### src/rtl/wb_arb_pkg.sv
// Shared types and helpers for the two-master Wishbone arbiter and its
// watchdog counter.
package wb_arb_pkg;

  // Arbiter state encoding (kept as plain constants for legacy tools).
  typedef logic [1:0] arb_state_t;
  localparam arb_state_t ST_IDLE = 2'd0;
  localparam arb_state_t ST_OWN0 = 2'd1;
  localparam arb_state_t ST_OWN1 = 2'd2;

  // Index of a bus master.
  typedef logic owner_t;
  localparam owner_t OWNER_M0 = 1'b0;
  localparam owner_t OWNER_M1 = 1'b1;

  // Width of a counter that must reach the value n (at least one bit).
  function automatic int cnt_width(input int unsigned n);
    if (n == 0) begin
      return 1;
    end else begin
      return $clog2(n + 1);
    end
  endfunction

endpackage

### src/rtl/wb_timeout_cnt.sv
// Wait-state watchdog: counts consecutive stalled cycles and flags expiry
// when the count reaches TIMEOUT_CYCLES. TIMEOUT_CYCLES = 0 disables it.
module wb_timeout_cnt
  import wb_arb_pkg::*;
#(
  parameter int unsigned TIMEOUT_CYCLES = 255
) (
  input  logic clk,
  input  logic rst,
  input  logic run,
  input  logic clr,
  output logic expire
);

  localparam int  CW      = cnt_width(TIMEOUT_CYCLES);
  localparam logic ENABLED = (TIMEOUT_CYCLES != 0);

  logic [CW-1:0] cnt_q;
  logic [CW-1:0] cnt_d;
  logic          hit_s;
  logic          run_s;

  assign run_s  = run & ENABLED;
  assign hit_s  = (cnt_q == CW'(TIMEOUT_CYCLES));
  assign expire = run_s & ~clr & hit_s;

  // Next count: clear wins, expiry restarts, otherwise count stalled cycles.
  always_comb begin
    cnt_d = cnt_q;
    if (clr) begin
      cnt_d = '0;
    end else if (expire) begin
      cnt_d = '0;
    end else if (run_s) begin
      cnt_d = cnt_q + CW'(1);
    end else begin
      cnt_d = cnt_q;
    end
  end

  // Counter register.
  always_ff @(posedge clk or posedge rst) begin
    if (rst) begin
      cnt_q <= '0;
    end else begin
      cnt_q <= cnt_d;
    end
  end

endmodule

### src/rtl/wb_arbiter_rr2.sv
// Two-master, one-slave Wishbone B3 classic arbiter. Round-robin grant taken
// only in IDLE and held for the owner's whole cyc; slave handshakes pass
// through combinationally; a watchdog ends hung transfers with err.
module wb_arbiter_rr2
  import wb_arb_pkg::*;
#(
  parameter int unsigned AW             = 32,
  parameter int unsigned DW             = 32,
  parameter int unsigned TIMEOUT_CYCLES = 255,
  localparam int unsigned SW            = DW / 8
) (
  input  logic          wb_clk_i,
  input  logic          wb_rst_i,
  input  logic          m0_cyc_i,
  input  logic          m0_stb_i,
  input  logic          m0_we_i,
  input  logic [AW-1:0] m0_adr_i,
  input  logic [SW-1:0] m0_sel_i,
  input  logic [DW-1:0] m0_dat_i,
  output logic [DW-1:0] m0_dat_o,
  output logic          m0_ack_o,
  output logic          m0_err_o,
  output logic          m0_rty_o,
  input  logic          m1_cyc_i,
  input  logic          m1_stb_i,
  input  logic          m1_we_i,
  input  logic [AW-1:0] m1_adr_i,
  input  logic [SW-1:0] m1_sel_i,
  input  logic [DW-1:0] m1_dat_i,
  output logic [DW-1:0] m1_dat_o,
  output logic          m1_ack_o,
  output logic          m1_err_o,
  output logic          m1_rty_o,
  output logic          s_cyc_o,
  output logic          s_stb_o,
  output logic          s_we_o,
  output logic [AW-1:0] s_adr_o,
  output logic [SW-1:0] s_sel_o,
  output logic [DW-1:0] s_dat_o,
  input  logic [DW-1:0] s_dat_i,
  input  logic          s_ack_i,
  input  logic          s_err_i,
  input  logic          s_rty_i,
  output logic [1:0]    grant_o,
  output logic          timeout_o
);

  arb_state_t    state_q, state_d;
  owner_t        last_owner_q, last_owner_d;

  logic          own0_s, own1_s, owned_s;
  logic          sel_cyc_s, sel_stb_s, sel_we_s;
  logic [AW-1:0] sel_adr_s;
  logic [SW-1:0] sel_sel_s;
  logic [DW-1:0] sel_dat_s;
  logic          stb_raw_s, term_s;
  logic          wd_run_s, wd_clr_s, wd_expire_s, timeout_s;

  assign own0_s  = (state_q == ST_OWN0);
  assign own1_s  = (state_q == ST_OWN1);
  assign owned_s = own0_s | own1_s;

  // Arbitration in IDLE; release when the owner drops cyc.
  always_comb begin
    state_d      = state_q;
    last_owner_d = last_owner_q;
    case (state_q)
      ST_IDLE: begin
        if (m0_cyc_i && m1_cyc_i) begin
          if (last_owner_q == OWNER_M1) begin
            state_d      = ST_OWN0;
            last_owner_d = OWNER_M0;
          end else begin
            state_d      = ST_OWN1;
            last_owner_d = OWNER_M1;
          end
        end else if (m0_cyc_i) begin
          state_d      = ST_OWN0;
          last_owner_d = OWNER_M0;
        end else if (m1_cyc_i) begin
          state_d      = ST_OWN1;
          last_owner_d = OWNER_M1;
        end else begin
          state_d      = ST_IDLE;
        end
      end
      ST_OWN0: begin
        if (!m0_cyc_i) begin
          state_d = ST_IDLE;
        end else begin
          state_d = ST_OWN0;
        end
      end
      ST_OWN1: begin
        if (!m1_cyc_i) begin
          state_d = ST_IDLE;
        end else begin
          state_d = ST_OWN1;
        end
      end
      default: begin
        state_d = ST_IDLE;
      end
    endcase
  end

  // State and round-robin history; master 0 wins the first tie after reset.
  always_ff @(posedge wb_clk_i or posedge wb_rst_i) begin
    if (wb_rst_i) begin
      state_q      <= ST_IDLE;
      last_owner_q <= OWNER_M1;
    end else begin
      state_q      <= state_d;
      last_owner_q <= last_owner_d;
    end
  end

  // Select the owner's request signals; everything is zero when idle.
  always_comb begin
    sel_cyc_s = 1'b0;
    sel_stb_s = 1'b0;
    sel_we_s  = 1'b0;
    sel_adr_s = '0;
    sel_sel_s = '0;
    sel_dat_s = '0;
    if (own0_s) begin
      sel_cyc_s = m0_cyc_i;
      sel_stb_s = m0_stb_i;
      sel_we_s  = m0_we_i;
      sel_adr_s = m0_adr_i;
      sel_sel_s = m0_sel_i;
      sel_dat_s = m0_dat_i;
    end else if (own1_s) begin
      sel_cyc_s = m1_cyc_i;
      sel_stb_s = m1_stb_i;
      sel_we_s  = m1_we_i;
      sel_adr_s = m1_adr_i;
      sel_sel_s = m1_sel_i;
      sel_dat_s = m1_dat_i;
    end else begin
      sel_cyc_s = 1'b0;
    end
  end

  assign stb_raw_s = sel_cyc_s & sel_stb_s;
  assign term_s    = s_ack_i | s_err_i | s_rty_i;

  // Watchdog counts owner strobe cycles without a termination.
  assign wd_run_s = owned_s & stb_raw_s & ~term_s;
  assign wd_clr_s = ~owned_s | ~stb_raw_s | term_s;

  wb_timeout_cnt #(
    .TIMEOUT_CYCLES(TIMEOUT_CYCLES)
  ) u_timeout (
    .clk   (wb_clk_i),
    .rst   (wb_rst_i),
    .run   (wd_run_s),
    .clr   (wd_clr_s),
    .expire(wd_expire_s)
  );

  // A real slave termination in the expiry cycle always takes precedence.
  assign timeout_s = wd_expire_s & ~term_s;

  assign s_cyc_o   = sel_cyc_s;
  assign s_stb_o   = stb_raw_s & ~timeout_s;
  assign s_we_o    = sel_we_s;
  assign s_adr_o   = sel_adr_s;
  assign s_sel_o   = sel_sel_s;
  assign s_dat_o   = sel_dat_s;

  assign m0_dat_o  = s_dat_i;
  assign m1_dat_o  = s_dat_i;
  assign m0_ack_o  = own0_s & s_ack_i;
  assign m0_err_o  = own0_s & (s_err_i | timeout_s);
  assign m0_rty_o  = own0_s & s_rty_i;
  assign m1_ack_o  = own1_s & s_ack_i;
  assign m1_err_o  = own1_s & (s_err_i | timeout_s);
  assign m1_rty_o  = own1_s & s_rty_i;

  assign grant_o   = {own1_s, own0_s};
  assign timeout_o = timeout_s;

endmodule

### config.mk
export PLATFORM = ihp-sg13g2
export DESIGN_NAME = wb_arbiter_rr2
export DESIGN_NICKNAME = d
export VERILOG_FILES = /design/src/rtl/wb_arb_pkg.sv /design/src/rtl/wb_timeout_cnt.sv /design/src/rtl/wb_arbiter_rr2.sv
export SDC_FILE = /design/constraint.sdc
export NUM_CORES = 1
export LEC_CHECK = 0
export BUFFER_PORTS_ARGS = -buffer_cell sg13g2_buf_2
export CORE_MARGIN = 30
export CORE_UTILIZATION = 32
export CTS_BUF_LIST = sg13g2_buf_4 sg13g2_buf_8
export DETAILED_ROUTE_END_ITERATION = 10
export HOLD_SLACK_MARGIN = 0.03
export PLACE_DENSITY = 0.89
export SETUP_SLACK_MARGIN = 0.15
export SLEW_MARGIN = 20
export SYNTH_ARGS = -nofsm -noshare
export SYNTH_HDL_FRONTEND = slang
export SYNTH_SLANG_ARGS = --single-unit
### constraint.sdc
create_clock -name wb_clk_i -period 3.1 [get_ports wb_clk_i]
set_clock_uncertainty 0.15 [all_clocks]
set_input_delay 0.62 -clock wb_clk_i [delete_from_list [all_inputs] [get_ports wb_clk_i]]
set_output_delay 0.62 -clock wb_clk_i [all_outputs]
set_load 0.05 [all_outputs]
* Yosys cells after proc, flatten, opt, wreduce, memory -nomap -nowiden
Index checks and enable logic that the tools add are counted.
** Cells by class
- Bitwise logic cells :: 24
- $add $sub $neg :: 1
- Eq/ne operators :: 3
- Multiplexer cells :: 25
- Reduce and logical (&&, ||, !) cells :: 5
** Operators by type and width (number)
- 32-bit 2-to-1 mux :: 4
- 8-bit 2-to-1 mux :: 3
- 1-bit bitwise AND :: 13
- 1-bit 2-to-1 mux :: 11
- 8-bit by 1-bit adder with 8-bit output (second input constant) :: 1
- 8-bit equality test (second input constant) :: 1
- 2-bit 2-to-1 mux :: 4
- 4-bit 2-to-1 mux :: 2
- 1-bit OR :: 6
- 2-bit one-hot mux with 3 select lines :: 1
- 3-bit nonzero test :: 2
- 1-bit NOT :: 5
- 2-bit by 1-bit equality test with 1-bit output (second input constant) :: 1
- 2-bit equality test (second input constant) :: 1
- 2-bit logical NOT :: 1
- 2-bit AND reduction :: 1
- 1-bit logical AND :: 1
** Storage, ports and cells
- Output and inout bits :: 144
- Register bits :: 11
- Input port bits :: 179
- Word-level logic and storage cells :: 61

* Logic depth before layout (Yosys ltp)
Gate-level depths: netlist (run 1).
- Depth in word-level cells :: 13
- Mapped depth :: 6
- Mapped depth without buffers :: 5

* By module
From an unflattened synthesis (run 1), not the netlist that was laid out.
** Unflattened totals
- Cell total of the unflattened synthesis :: 296
- Area, all modules :: 3312.3 um^2
** Modules (own cells, without submodules)
- wb_arbiter_rr2 :: cells an instance 255, area each 2582.9 um^2, times used 1, seq. area each 147.0 um^2
- wb_timeout_cnt :: cells an instance 41, area each 729.4 um^2, times used 1, seq. area each 391.9 um^2

* Worst setup path after synthesis (run 1)
Ideal clock, no wire load.
- Path type :: in2out
- From :: input port m0_cyc_i
- To :: output port m0_err_o
- Path slack :: 0.933 ns
- Path buffers :: 0
- Data arrival time :: 1.397 ns
- Data required time :: 2.330 ns
- Cell stages on the path :: 4
- Cells stage by stage :: nor2b_2 > a22oi_1 > or4_1 > a21oi_1
** On the way
- Cells in the longest elaborated chain, start to end :: 11
- Elaborated cells between the ends (all ways) :: 13
- Those cells by class :: 1 x mux; 12 x bitwise
** RTL lines
- start, declared :: line wb_arbiter_rr2.sv:14 : input logic m0_cyc_i,
- 1-bit 2-to-1 mux (*) :: line wb_arbiter_rr2.sv:126 : if (own0_s) begin
- 1-bit bitwise AND (*) :: line wb_arbiter_rr2.sv:145 : assign stb_raw_s = sel_cyc_s & sel_stb_s;
- 1-bit NOT :: line wb_arbiter_rr2.sv:150 : assign wd_clr_s = ~owned_s | ~stb_raw_s | term_s;
- 1-bit OR (2 in series) :: line wb_arbiter_rr2.sv:150
- 1-bit NOT :: line wb_timeout_cnt.sv:25 : assign expire = run_s & ~clr & hit_s;
- 1-bit bitwise AND (*) (2 in series) :: line wb_timeout_cnt.sv:25
- 1-bit bitwise AND (*) :: line wb_arbiter_rr2.sv:163 : assign timeout_s = wd_expire_s & ~term_s;
- 1-bit OR (*) :: line wb_arbiter_rr2.sv:175 : assign m0_err_o = own0_s & (s_err_i | timeout_s);
- 1-bit bitwise AND (*) :: line wb_arbiter_rr2.sv:175
- end, declared :: line wb_arbiter_rr2.sv:22 : output logic m0_err_o,
Every way passes the cells marked *; elsewhere a longest branch is shown, timed or not.

* Worst setup path in the final report (run 1)
- From :: register state_q[1]
- To :: output port s_sel_o[0]
** On the way
- Cells in the longest elaborated chain, start to end :: 3
- Elaborated cells between the ends (all ways) :: 4
- Those cells by class :: 2 x eq/ne; 2 x mux
** RTL lines
- start, declared :: line wb_arbiter_rr2.sv:48 : arb_state_t state_q, state_d;
- start signal, assigned :: line wb_arbiter_rr2.sv:113 : state_q <= state_d;
- 2-bit equality test :: line wb_arbiter_rr2.sv:60 : assign own1_s = (state_q == ST_OWN1);
- 4-bit 2-to-1 mux :: line wb_arbiter_rr2.sv:133 : end else if (own1_s) begin
- 4-bit 2-to-1 mux (*) :: line wb_arbiter_rr2.sv:126
- end, declared :: line wb_arbiter_rr2.sv:38 : output logic [SW-1:0] s_sel_o,
Marked as above.

==> flow_summary_export.csv, run 1 <==
group,metric,value,unit
critical_path,rr_worst_depth,4,
clock_network,cts_tree,"done",
critical_path,required,2.33,ns
critical_path,critPathMaxFanout,8,
grt,grt-ovfl-total,0,
sta,drv_slew,0,
die,fp.dieW,153.7,µm
synth,syn_avg_cell_area,9.849,µm²
detailed_routing,detail-route-antenna-nets,0,
detailed_routing,drtIter0Drc,148,
synth,synth_top_area_cell,"a22oi_1",
die,die_h,153.7,µm
placed_design,hpwlAfterDp,14400,µm
synth,syn-num-nets,464,
sta,drv_fanout,0,
clock_network,cts_sinks,11,
placed_design,dp.cells,454,
critical_path,r2r_end,"u_timeout.cnt_q[7]$_DFF_PP0_",
sta,fin_setup_tns,0,ns
detailed_routing,firstDrtPassIters,4,
sta,fin_crit,2.276,ns
flow_run,max_cap_violations,0,
detailed_routing,via_per_inst,5.404,
grt,antenna_found_initial,0,
synth,syn_inst,285,
grt,grt_max_degree,9,
detailed_routing,remaining_drc_errors,0,
placed_design,place.gp.congestion,0.6417,
finish,final_cells,458,
die,rows,24,
sta,rsz0062_at_grt,"no",
critical_path,r2r-start,"state_q[1]$_DFF_PP0_",
critical_path,end_kind,"primary output",
power,power_density,230.0,nW/µm²
clock_network,cts_root_buf,"buf_4",
grt,grt.total_usage,8.453,%
clock_network,path_clk_slew,0.04,ns
sta,fmax,0.4394,GHz
sta,setup_viol,0,
worst_hold_path,holdPathEnd,"u_timeout.cnt_q[0]$_DFF_PP0_",
finish,fin_nets,638,
detailed_routing,wl,15670,µm
clock_network,clk_latency,0.17,ns
finish,num_antenna_cells,0,
synth,synth-seq-cells,11,
grt,grt_pass1_vias,2443,
outcome,status,"finished, final reports clean",
detailed_routing,via_count,2475,
die,n_tap_cell,0,
sta,finalCritPeriodShare,73.41,%
die,dieArea,23610,µm²
power,p_leak,281.1,nW
synth,ys_top_cells_by_area,"a22oi_1 27%, dfrbpq_1 19%, buf_1 17%",
critical_path,cp-start-kind,"register",
clock_network,cts.hold.buffers_added,0,
worst_hold_path,hp-start,"u_timeout.cnt_q[0]$_DFF_PP0_",
die,boundaryPins,323,
die,coreArea,8448,µm²
finish,area_delta_synth_final,59.28,%
grt,grt_pass1_wl,21040,µm
synth,synth_area,2807,µm²
sta,hold_viol,0,
worst_hold_path,whs_path_depth,1,
critical_path,cp.arrival,1.51,ns
sta,whs,0.1634,ns
sta,relSlewSlack,92.05,%
clock_network,htreeDepth,1,
clock_network,cts_max_path_buffers,2,
clock_network,cts_setup_buffers,0,
synth,yosys.area.top_type_share,27.08,%
power,vdd_ir_drop_max,2500,µV
synth,yosysSeqAreaShare,19.22,%
worst_hold_path,hold_path_class,"reg -> reg",
finish,drive_gt1_share,51.31,%
critical_path,r2r_slack,2.01,ns
sta,tightest_slew,0.1994,ns
placed_design,port_buffers,226,
detailed_routing,avgRoutedWirePerCell,34.22,µm
synth,ys_warn_count,1,
die,start_util,33.23,%
synth,synth_cell_types,23,
critical_path,critPathKind,"reg -> out",
clock_network,cts_buffers,3,
clock_network,cts_resized,0,
critical path, cell delays in order (launching register included):
cell and delay (ns):
dfrbpq_1 0.23, nand2b_1 0.11, inv_1 0.15, buf_1 0.21
buf_2 0.15, buf_1 0.17, a22oi_1 0.12, inv_1 0.05
buf_2 0.15
cells in the mapped netlist:
cell      number
a21oi_1        2
a22oi_1       70
and2_1         7
and3_1         2
and4_2         1
buf_1         66
buf_2         14
dfrbpq_1      11
inv_1         73
inv_2          1
nand2_1        6
nand2b_1       2
nand2b_2       1
nand3_1        4
nand4_1        1
nor2_1         9
nor2b_1        2
nor2b_2        1
nor3_1         1
o21ai_1        3
or4_1          1
xnor2_1        3
xor2_1         4
metal layers:
metal,track usage [%],up-vias,wire [µm]
Metal1,-,1220,-
Metal2,18.59,1152,7194
Metal3,14.88,101,7819
Metal4,0.7817,2,657
Metal5,0,-,1
worst max-delay path by stage:
stage	start	to	slack (ns)	cells after the start
after floorplan	m0_cyc_i	m0_err_o	0.93	4
after global placement	m0_cyc_i	m1_err_o	0.95	6
after detailed placement	m0_cyc_i	m1_err_o	0.92	6
after CTS	state_q[1]$_DFF_PP0_	s_sel_o[0]	0.79	8
after global routing	state_q[1]$_DFF_PP0_	s_sel_o[0]	0.64	8
final	state_q[1]$_DFF_PP0_	s_sel_o[0]	0.82	8
cells in the final DEF, fill, tap and decap left out:
cell type	instances
a21oi_1	2
a22oi_1	70
and2_1	7
and3_1	2
and4_2	1
buf_1	21
buf_2	228
buf_4	3
dfrbpq_1	11
inv_1	74
inv_2	1
nand2_1	6
nand2b_1	2
nand2b_2	1
nand3_1	4
nand4_1	1
nor2_1	9
nor2b_1	2
nor2b_2	1
nor3_1	1
o21ai_1	3
or4_1	1
xnor2_1	3
xor2_1	4
area by class of cell:
type | count | area (µm²)
Fill cell | 502 | 3977
Clock buffer | 3 | 43.55
Clock inverter | 1 | 5.443
Timing Repair Buffer | 249 | 2221
Inverter | 74 | 404.6
Multi-Input combinational cell | 120 | 1257
Sequential cell | 11 | 538.9
sequential cells by signal, indices dropped and copies added (netlist names):
register	cells
u_timeout.cnt_q	8
last_owner_q	1
state_q	2
power breakdown:
part | internal [W] | total (W) | switching, W
Clock | 0.0000365 | 0.0000675 | 0.0000308
Combinational | 0.000224 | 0.000747 | 0.000523
Sequential | 0.000207 | 0.000214 | 0.00000697
cells by family (layout without fill, tap and decap cells):
family / after synthesis / in the layout / share of synthesized area [%]
flip-flops: 11 / 11 / 19.22
buffers and inverters: 154 / 327 / 36.04
XOR/XNOR: 7 / 7 / 3.623
AND/OR/NAND/NOR: 38 / 38 / 12.42
AO/OA/AOI/OAI: 75 / 75 / 28.70
stage by stage:
step | total power (W) | util (%) | area [µm²] | setup slack, ns
floorplan | 0.0007886 | - | 2807 | 0.9333
global placement | 0.0009507 | 52.34 | 4422 | 0.9459
detailed placement | 0.0009622 | 52.34 | 4422 | 0.9193
CTS | 0.001032 | 52.92 | 4471 | 0.7856
global route | 0.001082 | 52.92 | 4471 | 0.6440
finish | 0.001028 | 52.92 | 4471 | 0.8244
Note: power is estimated with default switching activity, not from simulation.
==> run 2, diff against run 1 <==
Settings changed: CORE_UTILIZATION 32 to 30, PLACE_DENSITY 0.89 to 0.84.
Clock period 3.1 ns to 2.3 ns, I/O delays scaled along.
==> run 2 against run 1 <==
Net effect: first-iteration DRC count shrank 37%; via count fell by 3.1%; die area up 4.0%; non-clock buffer count is 10 higher; final area rose by 1.5%; critical endpoint is now s_dat_o[28]; worst hold slack lost 0.0063 ns; sequential power grew 35%; global-route usage down 0.66 points; register-to-register slack got worse by 0.79 ns.
==> flow_summary_export.csv, run 2 (synthesized netlist as in run 1, its figures left out) <==
group,metric,value,unit
outcome,status,"finished, final reports clean",
critical_path,crit_chain,"nand2b_1 -> inv_1 -> buf_1 -> buf_1 -> a22oi_1 -> inv_1 -> buf_2",
critical_path,r2r_end,"u_timeout.cnt_q[7]$_DFF_PP0_",
finish,top_register,"u_timeout.cnt_q",
power,power_density,306.7,nW/µm²
critical_path,crit_slowest_cell,"dfrbpq_1",
clock_network,cts_max_path_buffers,2,
die,start_util,30.79,%
clock_network,cts_sinks,11,
critical_path,end_kind,"primary output",
detailed_routing,via_count,2399,
sta,fin_crit,1.974,ns
grt,grt-ovfl-total,0,
grt,antenna_found_initial,0,
detailed_routing,detail-route-antenna-nets,0,
die,n_tap_cell,0,
sta,drv_slew,0,
sta,tightest_slew,0.2090,ns
finish,mostFrequentLayoutCell,"buf_2",
clock_network,clk_latency,0.17,ns
die,boundaryPins,323,
critical_path,critPathKind,"reg -> out",
finish,fin_nets,648,
clock_network,path_clk_slew,0.04,ns
detailed_routing,firstDrtPassIters,4,
grt,grt_pass1_vias,2362,
clock_network,cts_setup_buffers,0,
clock_network,htreeDepth,1,
worst_hold_path,holdPathEnd,"last_owner_q$_DFFE_PP1P_",
sta,fmax,0.5066,GHz
critical_path,required,1.69,ns
critical_path,cp-start-kind,"register",
clock_network,cts_buffers,3,
placed_design,place.gp.congestion,0.6222,
critical_path,critical-path-max-stage-delay,0.23,ns
placed_design,hpwlAfterDp,14080,µm
finish,final_cell_mix,"226 x buf_2, 74 x inv_1, 70 x a22oi_1",
clock_network,cts_tree,"done",
detailed_routing,wl,15250,µm
die,fp.dieW,156.7,µm
sta,hold_viol,0,
critical_path,rr_worst_depth,4,
critical_path,critPathMaxFanout,8,
power,vdd_ir_drop_max,3594,µV
worst_hold_path,hold_path_class,"reg -> reg",
placed_design,postPlaceCellArea,4491,µm²
power,p_leak,310.2,nW
sta,finalCritPeriodShare,85.83,%
sta,relSlewSlack,91.66,%
worst_hold_path,hp-start,"last_owner_q$_DFFE_PP1P_",
finish,num_antenna_cells,0,
grt,grt.total_usage,7.790,%
finish,stdcell_area,4540,µm²
sta,fin_setup_tns,0,ns
clock_network,cts_resized,0,
worst_hold_path,whs_path_depth,2,
sta,setup_ws,0.3259,ns
detailed_routing,via_per_inst,5.126,
flow_run,max_cap_violations,0,
die,coreArea,9117,µm²
detailed_routing,avgRoutedWirePerCell,32.59,µm
die,dieArea,24560,µm²
die,rows,25,
finish,area_delta_synth_final,61.73,%
critical_path,r2r-start,"state_q[1]$_DFF_PP0_",
placed_design,port_buffers,226,
placed_design,place_ws,0.4049,ns
clock_network,cts_root_buf,"buf_4",
critical_path,cp.arrival,1.36,ns
detailed_routing,remaining_drc_errors,0,
finish,drive_gt1_share,49.79,%
sta,whs,0.1571,ns
die,die_h,156.7,µm
sta,drv_fanout,0,
finish,reg.largest.list,"u_timeout.cnt_q (8), state_q (2), last_owner_q (1)",
grt,grt_max_degree,9,
clock_network,cts.hold.buffers_added,0,
grt,grt_pass1_wl,19990,µm
sta,rsz0062_at_grt,"no",
sta,setup_viol,0,
detailed_routing,drtIter0Drc,93,
finish,largest_reg_flops,8,
critical_path,r2r_slack,1.22,ns
-- run 2: cell count changes in the layout (fill, tap and decap cells not counted) --
cell / previous run / this run
buf_1: 21 / 33
buf_2: 228 / 226
-- run 2: through the flow --
stage	utilization [%]	total power, W	cells
after floorplan	-	0.001063	285
after global placement	49.25	0.001291	464
after detailed placement	49.25	0.001307	464
after CTS	49.79	0.001397	468
after global routing	49.79	0.001464	468
final	49.79	0.001393	468
-- run 2: worst max-delay path by stage --
stage	start	slack (ns)	cells after the start	endpoint
3_5_place_dp	m0_cyc_i	0.40	6	m1_err_o
5_1_grt	state_q[1]$_DFF_PP0_	0.17	7	s_dat_o[28]
3_3_place_gp	m0_cyc_i	0.48	6	m0_err_o
2_1_floorplan	m0_cyc_i	0.45	4	m0_err_o
4_1_cts	state_q[1]$_DFF_PP0_	0.31	7	s_dat_o[28]
6_report	state_q[1]$_DFF_PP0_	0.33	7	s_dat_o[28]
-- run 2: cell type report --
class | instances | area [µm²]
Inverter | 74 | 404.6
Sequential cell | 11 | 538.9
Multi-Input combinational cell | 120 | 1257
Timing Repair Buffer | 259 | 2290
Clock buffer | 3 | 43.55
Clock inverter | 1 | 5.443
Fill cell | 585 | 4578
-- run 2: critical path: cells and delay by family, from the launching register on --
kind            cells  cell delay, ns
flops               1            0.23
buf+inv             5            0.70
simple gates        1            0.13
compound gates      1            0.12
-- run 2: routing by layer --
metal,up-vias,GRT usage (%),wire [µm]
Metal2,1082,20.52,8563
Metal5,-,0,0
Metal4,0,0.3914,434
Metal3,79,11.33,6254
Metal1,1238,-,-
-- run 2: power breakdown --
group,switching [W],internal [W]
Clock,0.0000396,0.0000492
Sequential,0.0000106,0.000279
Combinational,0.000704,0.000310
Total,0.000754,0.000638
